==> config.mk <==
export PLATFORM = asap7
export DESIGN_NAME = mema_loader_flat
export DESIGN_NICKNAME = d
export VERILOG_FILES = /design/src/rtl/sa_pkg.sv /design/src/rtl/mema_loader_if.sv /design/src/rtl/row_packer.sv /design/src/rtl/mema_loader.sv /design/src/flat_wrapper.sv
export SDC_FILE = /design/constraint.sdc
export NUM_CORES = 1
export LEC_CHECK = 0
export BUFFER_PORTS_ARGS = -buffer_cell BUFx2_ASAP7_75t_R
export CORE_ASPECT_RATIO = 1.75
export CORE_MARGIN = 1
export CORE_UTILIZATION = 50
export CORNER = TC
export DETAILED_ROUTE_END_ITERATION = 7
export PLACE_DENSITY = 0.71
export SETUP_SLACK_MARGIN = 10.0
export SYNTH_ARGS = -nofsm -noshare
export SYNTH_HDL_FRONTEND = slang
export SYNTH_HIERARCHICAL = 1
export SYNTH_MINIMUM_KEEP_SIZE = 0
export SYNTH_SLANG_ARGS = --single-unit
==> constraint.sdc <==
# times in ps, capacitances in fF
create_clock -name clk -period 450 [get_ports clk]
set_input_delay 22.5 -clock clk [delete_from_list [all_inputs] [get_ports clk]]
set_output_delay 22.5 -clock clk [all_outputs]
set_load 0.5 [all_outputs]
==> src/rtl/sa_pkg.sv <==
// rtl/sa_pkg.sv - shared types and defaults for the systolic array operand path
//
// Contents:
//   BITS_AB_DEFAULT  default signed element width shared by the skew memories and the array
//   DIM_DEFAULT      default matrix dimension shared by the skew memories and the array
//   loader_state_t   mema_loader FSM states (LOAD, STREAM, DONE)
//   stream_len()     default number of skew-memory shift cycles for a given DIM
package sa_pkg;

  localparam int BITS_AB_DEFAULT = 8;
  localparam int DIM_DEFAULT     = 8;

  typedef enum logic [1:0] {
    LOAD,
    STREAM,
    DONE
  } loader_state_t;

  // Skew-in takes 2*DIM-1 cycles and the array needs DIM-1 more to drain.
  function automatic int stream_len(input int dim);
    return 3 * dim - 2;
  endfunction

endpackage

==> src/rtl/mema_loader_if.sv <==
// rtl/mema_loader_if.sv - element stream and skew-memory write bus of mema_loader
//
// Signals:
//   in_valid, in_ready, in_data, in_last   upstream element stream (row-major A elements)
//   mem_wren, mem_arow, mem_ain, mem_en    skew memory row write and shift enable
//   busy, done                             loader status
// Modports:
//   master  upstream / test side: drives the element stream, observes everything else
//   slave   loader side: consumes the element stream, drives the memory bus and status
interface mema_loader_if
  import sa_pkg::*;
#(
  parameter int BITS_AB = BITS_AB_DEFAULT,
  parameter int DIM     = DIM_DEFAULT
);

  localparam int AW = (DIM > 1) ? $clog2(DIM) : 1;

  logic                      in_valid;
  logic                      in_ready;
  logic signed [BITS_AB-1:0] in_data;
  logic                      in_last;

  logic                      mem_wren;
  logic [AW-1:0]             mem_arow;
  logic signed [BITS_AB-1:0] mem_ain [DIM];
  logic                      mem_en;

  logic                      busy;
  logic                      done;

  modport master (
    output in_valid, in_data, in_last,
    input  in_ready, mem_wren, mem_arow, mem_ain, mem_en, busy, done
  );

  modport slave (
    input  in_valid, in_data, in_last,
    output in_ready, mem_wren, mem_arow, mem_ain, mem_en, busy, done
  );

endinterface

==> src/rtl/row_packer.sv <==
// rtl/row_packer.sv - column counter and packing register that assembles one row word
//
// Ports:
//   clk, rst      clock and synchronous active-high reset
//   push          an element is accepted this cycle; it lands in the current column
//   flush         close the row this cycle; columns past the last pushed one read as zero
//   data          element being pushed
//   row_complete  the row closes this cycle (last column pushed, or flush)
//   row_word      packed row including this cycle's element; row_word[c] is column c
module row_packer
  import sa_pkg::*;
#(
  parameter int BITS_AB = BITS_AB_DEFAULT,
  parameter int DIM     = DIM_DEFAULT
) (
  input  logic                      clk,
  input  logic                      rst,
  input  logic                      push,
  input  logic                      flush,
  input  logic signed [BITS_AB-1:0] data,
  output logic                      row_complete,
  output logic signed [BITS_AB-1:0] row_word [DIM]
);

  localparam int CW = (DIM > 1) ? $clog2(DIM) : 1;

  logic [CW-1:0]             col;
  logic signed [BITS_AB-1:0] pack [DIM];

  assign row_complete = (push && (col == CW'(DIM - 1))) || flush;

  // Stale register contents at or beyond col are masked, so a row closed
  // early is zero-padded without having to clear the register first.
  always_comb begin
    for (int c = 0; c < DIM; c++) begin
      if (CW'(c) < col) begin
        row_word[c] = pack[c];
      end else if ((CW'(c) == col) && push) begin
        row_word[c] = data;
      end else begin
        row_word[c] = '0;
      end
    end
  end

  always_ff @(posedge clk) begin
    if (rst) begin
      col <= '0;
      for (int c = 0; c < DIM; c++) begin
        pack[c] <= '0;
      end
    end else begin
      if (push) begin
        pack[col] <= data;
      end
      if (row_complete) begin
        col <= '0;
      end else if (push) begin
        col <= col + 1'b1;
      end
    end
  end

endmodule

==> src/rtl/mema_loader.sv <==
// rtl/mema_loader.sv - packs a row-major A element stream into rows of the A skew memory
//
// Ports:
//   clk, rst  clock and synchronous active-high reset
//   bus       mema_loader_if.slave: element stream in, skew memory writes / shift enable
//             and busy/done status out
// Build option:
//   LOADER_PARTIAL_ROW_EN  when defined, in_last on an accepted element ends the matrix
//                          early; remaining columns and rows are written as zeros.
module mema_loader
  import sa_pkg::*;
#(
  parameter int BITS_AB    = BITS_AB_DEFAULT,
  parameter int DIM        = DIM_DEFAULT,
  parameter int STREAM_LEN = stream_len(DIM)
) (
  input  logic          clk,
  input  logic          rst,
  mema_loader_if.slave  bus
);

  localparam int AW    = (DIM > 1) ? $clog2(DIM) : 1;
  localparam int CNT_W = $clog2(STREAM_LEN + 1);

  loader_state_t             state;
  logic [AW-1:0]             row;
  logic [CNT_W-1:0]          cnt;
  logic                      zero_fill;  // writing all-zero rows after an early in_last
  logic                      final_wr;   // cycle of the last row write, STREAM follows

  logic                      accept;
  logic                      last_in;
  logic                      flush;
  logic                      row_complete;
  logic signed [BITS_AB-1:0] row_word [DIM];

  assign accept = (state == LOAD) && bus.in_ready && bus.in_valid;

`ifdef LOADER_PARTIAL_ROW_EN
  assign last_in = bus.in_last;
`else
  logic unused_in_last;
  assign unused_in_last = bus.in_last;
  assign last_in        = 1'b0;
`endif

  // zero_fill keeps closing rows each cycle; with push low and col at 0 the
  // packer produces an all-zero word.
  assign flush = (accept && last_in) || zero_fill;

  row_packer #(
    .BITS_AB (BITS_AB),
    .DIM     (DIM)
  ) u_row_packer (
    .clk          (clk),
    .rst          (rst),
    .push         (accept),
    .flush        (flush),
    .data         (bus.in_data),
    .row_complete (row_complete),
    .row_word     (row_word)
  );

  always_ff @(posedge clk) begin
    if (rst) begin
      state        <= LOAD;
      row          <= '0;
      cnt          <= '0;
      zero_fill    <= 1'b0;
      final_wr     <= 1'b0;
      bus.in_ready <= 1'b0;
      bus.mem_wren <= 1'b0;
      bus.mem_arow <= '0;
      bus.mem_en   <= 1'b0;
      bus.busy     <= 1'b0;
      bus.done     <= 1'b0;
      for (int c = 0; c < DIM; c++) begin
        bus.mem_ain[c] <= '0;
      end
    end else begin
      bus.mem_wren <= 1'b0;
      bus.done     <= 1'b0;
      case (state)
        LOAD: begin
          if (accept) begin
            bus.busy <= 1'b1;
          end
          if (final_wr) begin
            final_wr   <= 1'b0;
            state      <= STREAM;
            bus.mem_en <= 1'b1;
            cnt        <= '0;
          end else if (row_complete) begin
            bus.mem_wren <= 1'b1;
            bus.mem_arow <= row;
            for (int c = 0; c < DIM; c++) begin
              bus.mem_ain[c] <= row_word[c];
            end
            if (row == AW'(DIM - 1)) begin
              row          <= '0;
              zero_fill    <= 1'b0;
              final_wr     <= 1'b1;
              bus.in_ready <= 1'b0;
            end else begin
              row <= row + 1'b1;
              if (flush) begin
                zero_fill    <= 1'b1;
                bus.in_ready <= 1'b0;
              end
            end
          end else begin
            bus.in_ready <= 1'b1;
          end
        end

        STREAM: begin
          if (cnt == CNT_W'(STREAM_LEN - 1)) begin
            bus.mem_en <= 1'b0;
            bus.done   <= 1'b1;
            state      <= DONE;
          end else begin
            cnt <= cnt + 1'b1;
          end
        end

        DONE: begin
          // in_ready is raised here so the first LOAD cycle can accept.
          state        <= LOAD;
          bus.in_ready <= 1'b1;
          bus.busy     <= 1'b0;
        end

        default: begin
          state <= LOAD;
        end
      endcase
    end
  end

endmodule

==> src/flat_wrapper.sv <==
// flat-port wrapper written by rule: the top's interface ports become plain ports
module mema_loader_flat import sa_pkg::*;
#(
  parameter int BITS_AB    = BITS_AB_DEFAULT,
  parameter int DIM        = DIM_DEFAULT,
  parameter int STREAM_LEN = stream_len(DIM)
)
  (clk, rst, bus_in_valid, bus_in_data, bus_in_last, bus_in_ready, bus_mem_wren, bus_mem_arow, bus_mem_ain, bus_mem_en, bus_busy, bus_done);
  mema_loader_if #(.BITS_AB(BITS_AB), .DIM(DIM)) bus_i ();
  input  logic clk;
  input  logic rst;
  input wire logic [$bits(bus_i.in_valid)-1:0] bus_in_valid;
  input wire logic [$bits(bus_i.in_data)-1:0] bus_in_data;
  input wire logic [$bits(bus_i.in_last)-1:0] bus_in_last;
  output wire logic [$bits(bus_i.in_ready)-1:0] bus_in_ready;
  output wire logic [$bits(bus_i.mem_wren)-1:0] bus_mem_wren;
  output wire logic [$bits(bus_i.mem_arow)-1:0] bus_mem_arow;
  output wire logic [$bits(bus_i.mem_ain)-1:0] bus_mem_ain;
  output wire logic [$bits(bus_i.mem_en)-1:0] bus_mem_en;
  output wire logic [$bits(bus_i.busy)-1:0] bus_busy;
  output wire logic [$bits(bus_i.done)-1:0] bus_done;
  assign bus_i.in_valid = bus_in_valid;
  assign bus_i.in_data = bus_in_data;
  assign bus_i.in_last = bus_in_last;
  assign bus_in_ready = bus_i.in_ready;
  assign bus_mem_wren = bus_i.mem_wren;
  assign bus_mem_arow = bus_i.mem_arow;
  assign bus_mem_ain = {>>{bus_i.mem_ain}};
  assign bus_mem_en = bus_i.mem_en;
  assign bus_busy = bus_i.busy;
  assign bus_done = bus_i.done;
  mema_loader #(.BITS_AB(BITS_AB), .DIM(DIM), .STREAM_LEN(STREAM_LEN)) u_core (.clk(clk), .rst(rst), .bus(bus_i));
endmodule
; ---- Word level (Yosys, flattened, before mapping)
; Memory sizes are Yosys's and may differ from the RTL's.
; Index checks and enable logic that the tools add are counted.
[word_totals]
out_inout_bits = 72
n_memories = 1
regBits = 87
ram_bits = 64
[classes]
n_bitwise = 3
addsub = 3
n_reduce_logical = 26
n_eq_ne = 18
muxes = 47
n_lt_le_gt_ge = 7
[memory_table]
columns = name, words, word_bits, rd, rd_ports_with_merged_regs, write_ports, line
row1 = u_core.u_row_packer.pack, 8, 8, 7, 0, 8, row_packer.sv:28  ; logic signed [BITS_AB-1:0] pack [DIM];
[op_table]
columns = op, count
row1 = two-way mux 8 bit, 16
row2 = two-way mux 1 bit, 20
row3 = "equality test 3 bit, first input constant", 4
row4 = AND reduction 3 bit, 4
row5 = logical AND 1 bit, 11
row6 = two-way mux 5 bit, 2
row7 = one-hot mux 5 bit (2 select lines), 1
row8 = "less-than comparator 3 bit, first input constant", 3
row9 = OR reduction 8 bit, 1
row10 = "adder 3 x 1 -> 3 bit, second input constant", 2
row11 = "equality test 2 x 3 -> 1 bit, first input constant", 2
row12 = "equality test 3 bit, second input constant", 2
row13 = "less-than comparator 1 x 3 -> 1 bit, first input constant", 2
row14 = "less-than comparator 2 x 3 -> 1 bit, first input constant", 2
row15 = two-way mux 3 bit, 2
row16 = "inequality test 2 x 1 -> 1 bit, second input constant", 3
row17 = one-hot mux 1 bit (2 select lines), 3
row18 = "adder 5 x 1 -> 5 bit, second input constant", 1
row19 = "equality test 5 bit, second input constant", 1
row20 = two-way mux 2 bit, 2
row21 = "inequality test 2 bit, second input constant", 2
row22 = "inequality test 4 x 3 -> 1 bit, second input constant", 1
row23 = one-hot mux 2 bit (2 select lines), 1
row24 = AND reduction 2 bit, 2
row25 = other kinds (10), 14

; ---- Longest topological paths before layout
; Gate-level depths: netlist (run 1).
[depth]
word_depth = 8
mapped_depth = 10
mapped_depth_nobuf = 8

; ---- Modules after synthesis
; The synthesis (run 1) kept the hierarchy.
[by_module_without_submodules]
columns = mod, area_per_inst_um2, seq_area_each_um2, cells_each, n_inst
row1 = mema_loader, 50.928, 24.203, 385, 1
row2 = row_packer, 47.647, 17.204, 374, 1

; ---- Least setup slack after synthesis (run 1)
; Ideal clock, no wire load.
[synth_path]
path_type = reg2reg
startpoint = register u_core.state[1]
endpoint = register u_core.row[2]
path_slack_ps = 92.9
stages_incl_launch_ff = 11
setup_ps = 20.2
t_arrival_ps = 336.9
n_path_buf = 3
period_less_slack_ps = 357.1
cell_sequence = DFFHQNx1 BUFx6f AND4x2 BUFx6f AND3x1 OR2x2 AND4x2 BUFx12f NAND2x1 OAI21x1 AND3x2
[synth_via]
elab_chain_cells = 6
[synth_lines]
columns = element, line
row1 = start: declaration, mema_loader.sv:25  ; loader_state_t state;
row2 = start signal: assignment, mema_loader.sv:66  ; state <= LOAD;
row3 = start signal: assignment, mema_loader.sv:90  ; state <= STREAM;
row4 = start signal: assignment, mema_loader.sv:120  ; state <= DONE;
row5 = logical NOT 2 bit, mema_loader.sv:37  ; assign accept = (state == LOAD) && bus.in_ready && bus.in_valid;
row6 = logical AND 1 bit (2 in series), mema_loader.sv:37
row7 = net u_core.accept, mema_loader.sv:31  ; logic accept;
row8 = logical AND 1 bit, row_packer.sv:30  ; assign row_complete = (push && (col == CW'(DIM - 1))) || flush;
row9 = logical OR 1 bit, row_packer.sv:30
row10 = net u_core.row_complete, mema_loader.sv:34  ; logic row_complete;
row11 = AND reduction 3 bit (no source line), -
row12 = end signal: assignment, mema_loader.sv:105  ; row <= row + 1'b1;
row13 = end: declaration, mema_loader.sv:26  ; logic [AW-1:0] row;
; The timed path passes the listed nets, and every way through them passes these cells.
; A chain may end at the register's enable or synchronous reset.

; ---- Final worst setup path (run 1)
[layout_path]
startpoint = register u_core.state[0]
endpoint = register, netlist name u_core/bus.mem_ain[0]
[layout_via]
elab_chain_cells = 6
[layout_lines]
columns = element, line
row1 = logical NOT 2 bit, mema_loader.sv:37
row2 = logical AND 1 bit (2 in series), mema_loader.sv:37
row3 = net u_core.accept, mema_loader.sv:31
row4 = logical AND 1 bit, row_packer.sv:30
row5 = logical OR 1 bit, row_packer.sv:30
row6 = net u_core.row_complete, mema_loader.sv:34
row7 = AND reduction 3 bit (no source line), -
; The timed path passes the listed nets, and every way through them passes these cells.

==> flow_summary.toml, run 1 <==
[global_route]
grt_max_degree = 66
overflow = 0
track_usage_pct = 9.20
grt_pass1_wl_mm = 3.15
grt_pass1_vias = 6318

[synth]
netlist_area_um2 = 98.6
yosysWarnings = 34
yosysUniqueCellTypes = 37
synth.area.top_cells = "DFFHQNx1 42%, OA211x2 15%, INVx1 6.2%"
ys_seq_area_share_pct = 42.0
ys_ff_latch = 142
synthCells = 759
synth_area_per_cell_um2 = 0.130
synth_top_cell_by_area = "DFFHQNx1"
synth_top_area_share_pct = 42.0

[floorplan]
core_area_um2 = 194
num_rows = 68
die_h_um = 20.6
start_util_pct = 50.7
die_w_um = 12.6
io_pins = 84
dieArea_um2 = 260

[placement]
dpl_worst_slack_ps = 61.8
placed_cell_area_um2 = 102
place_congestion = 0.545
dp.cells = 914
port_buffers = 82
place_hpwl_mm = 1.28

[drt]
wl_m3_mm = 1.07
ant_nets = 0
wl_m4_um = 112
drt_iter0_drc = 180
wl_per_cell_um = 2.07
wl_m2_um = 724
drc = 0
via_per_inst = 7.24
wl_mm = 1.97
drt_pre_antenna_iters = 4
vias = 6868

[worst_setup_path]
path_common_cell = "AND4x2"
max_stage_delay_ps = 78
worstPathRequired_ps = 519
arrival_ps = 456
cp-start-kind = "register"
path_cells = "AND4x2 > AND3x1 > OR2x2 > AND4x2 > BUFx6f > OR2x4 > OA211x2"
worstSetupPathType = "register to register"
path_max_fanout = 42
cp_slowest_cell = "DFFHQNx1"
critPathCaptureType = "register"

[pwr]
power_leakage_nw = 101
power_uw = 880
peakVddDrop_mv = 4.67
p_per_area_nw_per_um2 = 8140

[timing]
max_slew_margin_pct = 39.6
setup_ws_ps = 63.2
rsz0062_at_grt = "false"
timing.final.crit_share_pct = 86.0
period_minus_slack_ps = 387
slew_viol_final = 0
tightest_slew_ps = 193
hold_violations = 0
fin_skew_ps = 5.43
worst_hold_slack_ps = 8.40
setup_tns_ps = 0
setup-violations-final = 0
fmax_ghz = 2.59

[cts]
clk_latency_ps = 84
holdBufCountCts = 2
htreeDepth = 4
clkSinkCount = 142
root_buffer = "BUFx4"
postCtsSetupBuffers = 0
ctsResizeCount = 0
cts_made_buffers = 17
clock_path_buffers = 2
clk_pin_slew_ps = 15
cts_tree = "done"

[worst_hold_path]
hold_class = "primary input to register"

[cells_and_area]
area.growth.synth_to_final_pct = 9.73
fin_area_um2 = 108
multi_input_area_um2 = 43.1
utilization_pct = 55.7
stdcell_count = 948
seq_area_um2 = 41.4
diodes = 0
drive_above_1_share_pct = 48.2
layout.nets = 811
fillers = 1035

[outcome]
status = "complete, no violations"

[flow_run]
max_cap_viol_count = 0
[power breakdown]
group	switching (mW)	leakage [nW]	internal [mW]
combinational	0.0372	60.6	0.0355
sequential	0.00423	31.5	0.388
clock	0.149	8.90	0.266
total	0.191	101	0.689
[critical path, delay by kind of cell (launching register included)]
| kind | cells | cell delay, ps |
|---|---|---|
| buf+inv | 1 | 39 |
| simple gates | 5 | 222 |
| flops | 1 | 78 |
| compound gates | 1 | 26 |
[cell families after synthesis]
logic type,share of synthesized area [%]
flip-flops,42.0
AO/OA/AOI/OAI,24.8
XOR/XNOR,0.177
other,0.0444
AND/OR/NAND/NOR,18.8
buffers and inverters,14.2
[state kept, by name, summed over array words and instances, names as in the netlist]
name                      flops
u_core/final_wr               1
u_core/bus.mem_arow           3
u_core/cnt                    5
u_core/state                  2
u_core/u_row_packer/col       3
u_core/bus.mem_en             1
u_core/bus.done               1
u_core/bus.busy               1
u_core/bus.mem_wren           1
u_core/bus.mem_ain           64
u_core/row                    3
u_core/bus.in_ready           1
u_core/u_row_packer/pack     56
[layer usage]
metal,vias up,part of all wire (%),GRT usage (%)
M7,-,0,0
M6,0,0,0
M5,0,2.7,2.62
M4,67,5.7,2.62
M3,341,55,20.0
M2,3758,37,19.2
M1,2702,-,-
[worst paths after layout]
| kind | startpoint | to | slack (ps) | cells past startpoint |
|---|---|---|---|---|
| max | u_core/state[0]$_SDFFE_PP0P_ | u_core/bus.mem_ain[0]$_SDFFE_PP0P_ | 63 | 7 |
| min | rst | u_core/cnt[0]$_SDFFE_PP0P_ | 8 | 4 |
| max reg2reg | u_core/state[0]$_SDFFE_PP0P_ | u_core/bus.mem_ain[0]$_SDFFE_PP0P_ | 63 | 7 |
| min reg2reg | u_core/bus.mem_en$_SDFFE_PP0P_ | u_core/bus.mem_en$_SDFFE_PP0P_ | 68 | 2 |
[synthesized netlist by cell type, drive strengths merged]
cell type and n:
INV 144, OR4 34, BUF 74, OR3 12, DFFHQN 142, OR5 17
NOR2 19, AND4 12, XNOR2 1, AO21 18, NOR3 1, AND5 1
OR2 69, AO22 40, OA211 123, AOI21 4, AND3 11, AO211 1
AO221 1, NAND2 7, AND2 10, OAI21 1, AO32 8, TIELO 1
OA31 1, OA21 7
[cell type report]
class                      instances  area share, %
sequential                       142           38.3
multi-input combinational        398           39.9
tie                                2         0.0809
inverter                         144           5.90
timing repair buffer              94           6.58
clock buffer                      28           5.31
tap                              136           3.67
clock inverter                     4          0.297
[cells in the final DEF (no fill, tap or decap), types with 4 or more instances in the layout]
master	n
OR4x1	34
AOI21x1	4
INVx2	6
OR5x1	17
AND2x2	10
AND3x1	7
AO32x1	8
BUFx10	18
INVx1	138
AND4x2	9
BUFx4f	5
OR2x2	68
AO21x1	17
NOR2x1	19
OR3x1	12
BUFx2	85
OA21x2	7
AO22x1	8
OA211x2	123
AO22x2	32
DFFHQNx1	142
AND3x2	4
BUFx3	8
NAND2x1	5
(Power assumes the default switching activity.)
==> run 2, diff against run 1 <==
--- a/config.mk
+++ b/config.mk
@@ -10,7 +10,9 @@
 export CORE_MARGIN = 1
 export CORE_UTILIZATION = 50
 export CORNER = TC
+export CTS_CLUSTER_DIAMETER = 25
 export DETAILED_ROUTE_END_ITERATION = 7
+export GPL_TIMING_DRIVEN = 0
 export PLACE_DENSITY = 0.71
 export SETUP_SLACK_MARGIN = 10.0
 export SYNTH_ARGS = -nofsm -noshare
==> run 2 against run 1 <==
Against the previous run: cell area grew 7.2%; highest routed layer unchanged; clock skew rose by 0.88 ps; register-to-register slack got worse by 9 ps; worst setup slack got worse by 8.7 ps; via count increased by 6.5%; total power is 6.7% higher; global-route usage up 1.5 points; clock-buffer cell count is 2 higher.
==> flow_summary.toml, run 2 (synthesized netlist as in run 1, its figures left out) <==
[outcome]
status = "complete, no violations"

[floorplan]
io_pins = 84
die_h_um = 20.6
num_rows = 68
start_util_pct = 50.7
core_area_um2 = 194
die_w_um = 12.6
dieArea_um2 = 260

[cts]
ctsResizeCount = 0
root_buffer = "BUFx4"
cts_tree = "done"
clock_path_buffers = 2
clkSinkCount = 142
cts_made_buffers = 17
clk_pin_slew_ps = 15
htreeDepth = 4
clk_latency_ps = 85

[cells_and_area]
final_common_cell = "DFFHQNx1"
drive_above_1_share_pct = 52.2
area.growth.synth_to_final_pct = 17.6
stdcell_count = 1018
fillers = 1051
largest_reg_flops = 64
top_register = "u_core/bus.mem_ain"
reg_top3 = "u_core/bus.mem_ain x64, u_core/u_row_packer/pack x56, u_core/cnt x5"
mostFrequentLayoutCells = "142 x DFFHQNx1, 139 x INVx1, 128 x BUFx2"
utilization_pct = 59.7
layout.nets = 881
diodes = 0

[global_route]
m3_usage_pct = 25.0
use_m4_pct = 2.18
grt_util_m2_pct = 20.9
grt_busiest_layer = "M3"
grt_max_degree = 17
grt_pass1_vias = 6912
track_usage_pct = 10.7
grt_pass1_wl_mm = 3.57
overflow = 0

[drt]
wl_per_cell_um = 2.25
via_per_inst = 7.18
drt_iter0_drc = 203
vias = 7313
drt_pre_antenna_iters = 4
wl_mm = 2.30
drc = 0
ant_nets = 0

[worst_setup_path]
max_stage_delay_ps = 54
path_common_cell = "BUFx6f"
path_cells = "BUFx6f > AND4x2 > BUFx6f > AND3x1 > OR2x2 > AND4x2 > BUFx12f > BUFx6f > OR2x2 > OA211x2"
worstSetupPathType = "register to register"
path_max_fanout = 10
reg2regPathDepth = 10
critPathCaptureType = "register"
cp_slowest_cell = "DFFHQNx1"
cp-start-kind = "register"
arrival_ps = 464
worstPathRequired_ps = 519

[pwr]
p_sw_share_pct = 20.9
power_leakage_nw = 114
p_sw_uw = 196
combPwrFrac_pct = 9.1
p_clk_share_pct = 49.1
p_int_uw = 743
p_per_area_nw_per_um2 = 8100
seqPwrFrac_pct = 41.7
peakVddDrop_mv = 4.72

[placement]
dp.cells = 978
dpl_worst_slack_ps = 54.5
place_congestion = 0.569
port_buffers = 82
place_hpwl_mm = 1.70

[timing]
fmax_ghz = 2.53
max_slew_margin_pct = 78.0
setup-violations-final = 0
period_minus_slack_ps = 396
slew_viol_final = 0
hold_violations = 0
setup_ws_ps = 54.4
setup_tns_ps = 0
tightest_slew_ps = 70.3
fin_skew_ps = 6.31
rsz0062_at_grt = "false"
timing.final.crit_share_pct = 87.9

[flow_run]
max_cap_viol_count = 0

[worst_hold_path]
hold_class = "primary input to register"
min_path_cells = 3
==> run 2: cell count changes in the layout (fill, tap and decap cells not counted), sizes merged <==
cell	delta
BUF	+72
INV	-2
==> run 2: power by group through the flow <==
stage / logic (mW) / registers (mW) / clock network [mW]
floorplan: 0.0606 / 0.403 / 0
global placement: 0.0833 / 0.404 / 0
detailed placement: 0.0843 / 0.404 / 0
CTS: 0.0856 / 0.392 / 0.464
global route: 0.0896 / 0.392 / 0.476
finish: 0.0856 / 0.392 / 0.462
==> run 2: through the flow <==
| stage | hold WS, ps | instance area [um^2] | power [mW] |
|---|---|---|---|
| final | 4.95 | 116 | 0.939 |
| after floorplan | 39.1 | 98.6 | 0.464 |
| after global routing | 0.264 | 116 | 0.957 |
| after global placement | 65.8 | 109 | 0.487 |
| after detailed placement | 65.9 | 109 | 0.488 |
| after CTS | 0.0158 | 116 | 0.942 |
==> run 2: worst paths after layout <==
path                                                        to                           start  slack, ps
hold reg to reg                 u_core/bus.mem_en$_SDFFE_PP0P_  u_core/bus.mem_en$_SDFFE_PP0P_         66
setup reg to reg           u_core/bus.mem_ain[47]$_SDFFE_PP0P_    u_core/state[1]$_SDFFE_PP0P_         54
hold / removal    u_core/u_row_packer/pack[2][6]$_SDFFCE_PN0P_                  bus_in_data[6]          5
setup / recovery           u_core/bus.mem_ain[47]$_SDFFE_PP0P_    u_core/state[1]$_SDFFE_PP0P_         54
==> run 2: layout make-up <==
class | instances | area (um^2) | area share [%]
plain buffers | 74 | 7.61 | 6.56
clock buffers | 30 | 6.66 | 5.75
clock inverters | 2 | 0.146 | 0.126
inverters | 144 | 6.37 | 5.49
multi-input cells | 398 | 43.1 | 37.2
flip-flops and latches | 142 | 41.4 | 35.7
well taps | 136 | 3.97 | 3.42
tie cells | 2 | 0.0875 | 0.0754
repair buffers | 90 | 6.56 | 5.66
==> run 2: layer usage <==
layer / wire, um / part of all wire, %
M3: 1300 / 56
M6: 0 / 0
M7: 0 / 0
M4: 154 / 6.7
M5: 74 / 3.2
M2: 769 / 34
==> run 2: worst max-delay path: cells and delay by family (launching register included) <==
kind / cells / cell delay [ps]
simple gates: 5 / 195
flops: 1 / 54
buf+inv: 4 / 97
compound gates: 1 / 26
==> run 2: what timing repair did <==
| action | in CTS | in global routing |
|---|---|---|
| hold endpoints to repair | 12 | 3 |
| setup buffers | 0 | 0 |
| hold buffers | 6 | 2 |
==> run 3, diff against run 2 <==
--- a/config.mk
+++ b/config.mk
@@ -14,6 +14,7 @@
 export DETAILED_ROUTE_END_ITERATION = 7
 export GPL_TIMING_DRIVEN = 0
 export PLACE_DENSITY = 0.71
+export RECOVER_POWER = 25
 export SETUP_SLACK_MARGIN = 10.0
 export SYNTH_ARGS = -nofsm -noshare
 export SYNTH_HDL_FRONTEND = slang
==> run 3 against run 2 <==
Against the previous run: first-iteration DRC count up 6.9%; register-to-register slack worse by 18 ps; clock power about the same; largest power group unchanged; critical path depth unchanged; final cell count unchanged.
==> flow_summary.toml, run 3 (synthesized netlist as in run 1, its figures left out) <==
[placement]
port_buffers = 82
place_hpwl_mm = 1.70
place_congestion = 0.569
dp.cells = 978

[floorplan]
io_pins = 84
num_rows = 68
die_w_um = 12.6
dieArea_um2 = 260
die_h_um = 20.6
core_area_um2 = 194
start_util_pct = 50.7

[worst_setup_path]
critPathCaptureType = "register"
r2r-start = "u_core/state[1]$_SDFFE_PP0P_"
cp-endpoint = "u_core/bus.mem_ain[47]$_SDFFE_PP0P_"
cp-start-kind = "register"
reg2regPathDepth = 10
path_max_fanout = 10
worstSetupPathType = "register to register"
rr_endpoint = "u_core/bus.mem_ain[47]$_SDFFE_PP0P_"
worstPathRequired_ps = 519
arrival_ps = 483
reg2reg_slack_ps = 36
worstSetupStartpoint = "u_core/state[1]$_SDFFE_PP0P_"

[timing]
fin_skew_ps = 6.36
setup_tns_ps = 0
fmax_ghz = 2.42
tightest_slew_ps = 70.5
rsz0062_at_grt = "false"
period_minus_slack_ps = 414
slew_viol_final = 0
max_slew_margin_pct = 78.0
timing.final.crit_share_pct = 91.9
hold_violations = 0
setup-violations-final = 0

[drt]
drt_iter0_drc = 217
wl_m2_um = 761
ant_nets = 0
drc = 0
drt_pre_antenna_iters = 4
vias = 7310
wl_mm = 2.30
wl_per_cell_um = 2.26
wl_m3_mm = 1.30
via_per_inst = 7.18
wl_m4_um = 164

[cells_and_area]
final_common_cell = "DFFHQNx1"
stdcell_count = 1018
mostFrequentLayoutCells = "142 x DFFHQNx1, 139 x INVx1, 130 x BUFx2"
layout.nets = 881
fillers = 1054
largest_reg_flops = 64
reg_top3 = "u_core/bus.mem_ain x64, u_core/u_row_packer/pack x56, u_core/cnt x5"
drive_above_1_share_pct = 52.0
top_register = "u_core/bus.mem_ain"
area.growth.synth_to_final_pct = 17.5
diodes = 0

[cts]
clkSinkCount = 142
htreeDepth = 4
clock_path_buffers = 2
postCtsSetupBuffers = 0
clk_latency_ps = 85
cts_tree = "done"
clk_pin_slew_ps = 15
root_buffer = "BUFx4"
cts_made_buffers = 17

[global_route]
grt_pass1_wl_mm = 3.57
grt_pass1_vias = 6912
track_usage_pct = 10.7
overflow = 0
grt_max_degree = 17

[pwr]
power_leakage_nw = 113
p_per_area_nw_per_um2 = 8110
peakVddDrop_mv = 4.72

[flow_run]
max_cap_viol_count = 0

[worst_hold_path]
hold_class = "primary input to register"

[outcome]
status = "complete, no violations"
==> run 3: cell types whose count changed in the layout (fill, tap and decap cells not counted) <==
cell / previous run / this run
AND4x1: 3 / 4
BUFx2: 128 / 130
AND4x2: 9 / 8
BUFx6f: 21 / 19
==> run 3: worst max-delay path: stages (launching register included) <==
cell and delay, ps:
DFFHQNx1 50, BUFx2 35, AND4x1 53, BUFx6f 30
AND3x1 52, OR2x2 37, AND4x2 41, BUFx12f 24
BUFx6f 22, OR2x2 20, OA211x2 26
==> run 3: timing repair <==
| action | CTS | global route |
|---|---|---|
| hold buffers | 6 | 2 |
| endpoints found under the hold margin | 12 | 3 |
| gates resized for setup | 0 | 0 |
==> run 3: metrics by stage <==
step | total power, mW | hold WS, ps | cell area, um^2 | setup WS, ps | utilization, %
global route | 0.957 | 0.264 | 116 | 24.2 | 59.6
global placement | 0.487 | 65.8 | 109 | 57.6 | 55.9
finish | 0.939 | 4.48 | 116 | 36.3 | 59.6
detailed placement | 0.488 | 65.9 | 109 | 54.5 | 55.9
floorplan | 0.464 | 39.1 | 98.6 | 92.9 | -
CTS | 0.942 | 0.0158 | 116 | 55.0 | 59.6
==> run 3: worst min path at each step <==
stage,from,to,slack [ps],cells after the start
3_5_place_dp,u_core/bus.mem_en$_SDFFE_PP0P_,u_core/bus.mem_en$_SDFFE_PP0P_,66,2
3_3_place_gp,u_core/bus.mem_en$_SDFFE_PP0P_,u_core/bus.mem_en$_SDFFE_PP0P_,66,2
2_1_floorplan,rst,u_core/u_row_packer/col[1]$_SDFFE_PP0P_,39,2
6_report,bus_in_data[5],u_core/u_row_packer/pack[1][5]$_SDFFCE_PN0P_,4,3
4_1_cts,bus_in_data[3],u_core/u_row_packer/pack[2][3]$_SDFFCE_PN0P_,0.02,3
5_1_grt,bus_in_data[5],u_core/u_row_packer/pack[6][5]$_SDFFCE_PN0P_,0.3,3
==> run 3: power breakdown <==
part | switching, mW | internal (mW) | total (mW)
clock | 0.150 | 0.311 | 0.461
combinational | 0.0416 | 0.0440 | 0.0856
sequential | 0.00436 | 0.388 | 0.392
==> run 3: layout make-up <==
| class | instances | area (um^2) | share of cell area [%] |
|---|---|---|---|
| timing repair buffer | 90 | 6.56 | 5.67 |
| multi-input combinational | 398 | 43.1 | 37.2 |
| clock inverter | 2 | 0.146 | 0.126 |
| buffer | 74 | 7.46 | 6.45 |
| tap | 136 | 3.97 | 3.42 |
| tie | 2 | 0.0875 | 0.0755 |
| clock buffer | 30 | 6.66 | 5.75 |
| inverter | 144 | 6.37 | 5.50 |
| sequential | 142 | 41.4 | 35.8 |
==> run 3: per-layer routing <==
layer | part of all wire [%] | vias to the layer above | track usage [%]
M1 | - | 2842 | -
M2 | 33 | 3949 | 20.9
M3 | 56 | 439 | 25.0
M4 | 7.1 | 80 | 2.18
M5 | 3.2 | 0 | 3.23
M6 | 0 | 0 | 0
M7 | 0 | - | 0
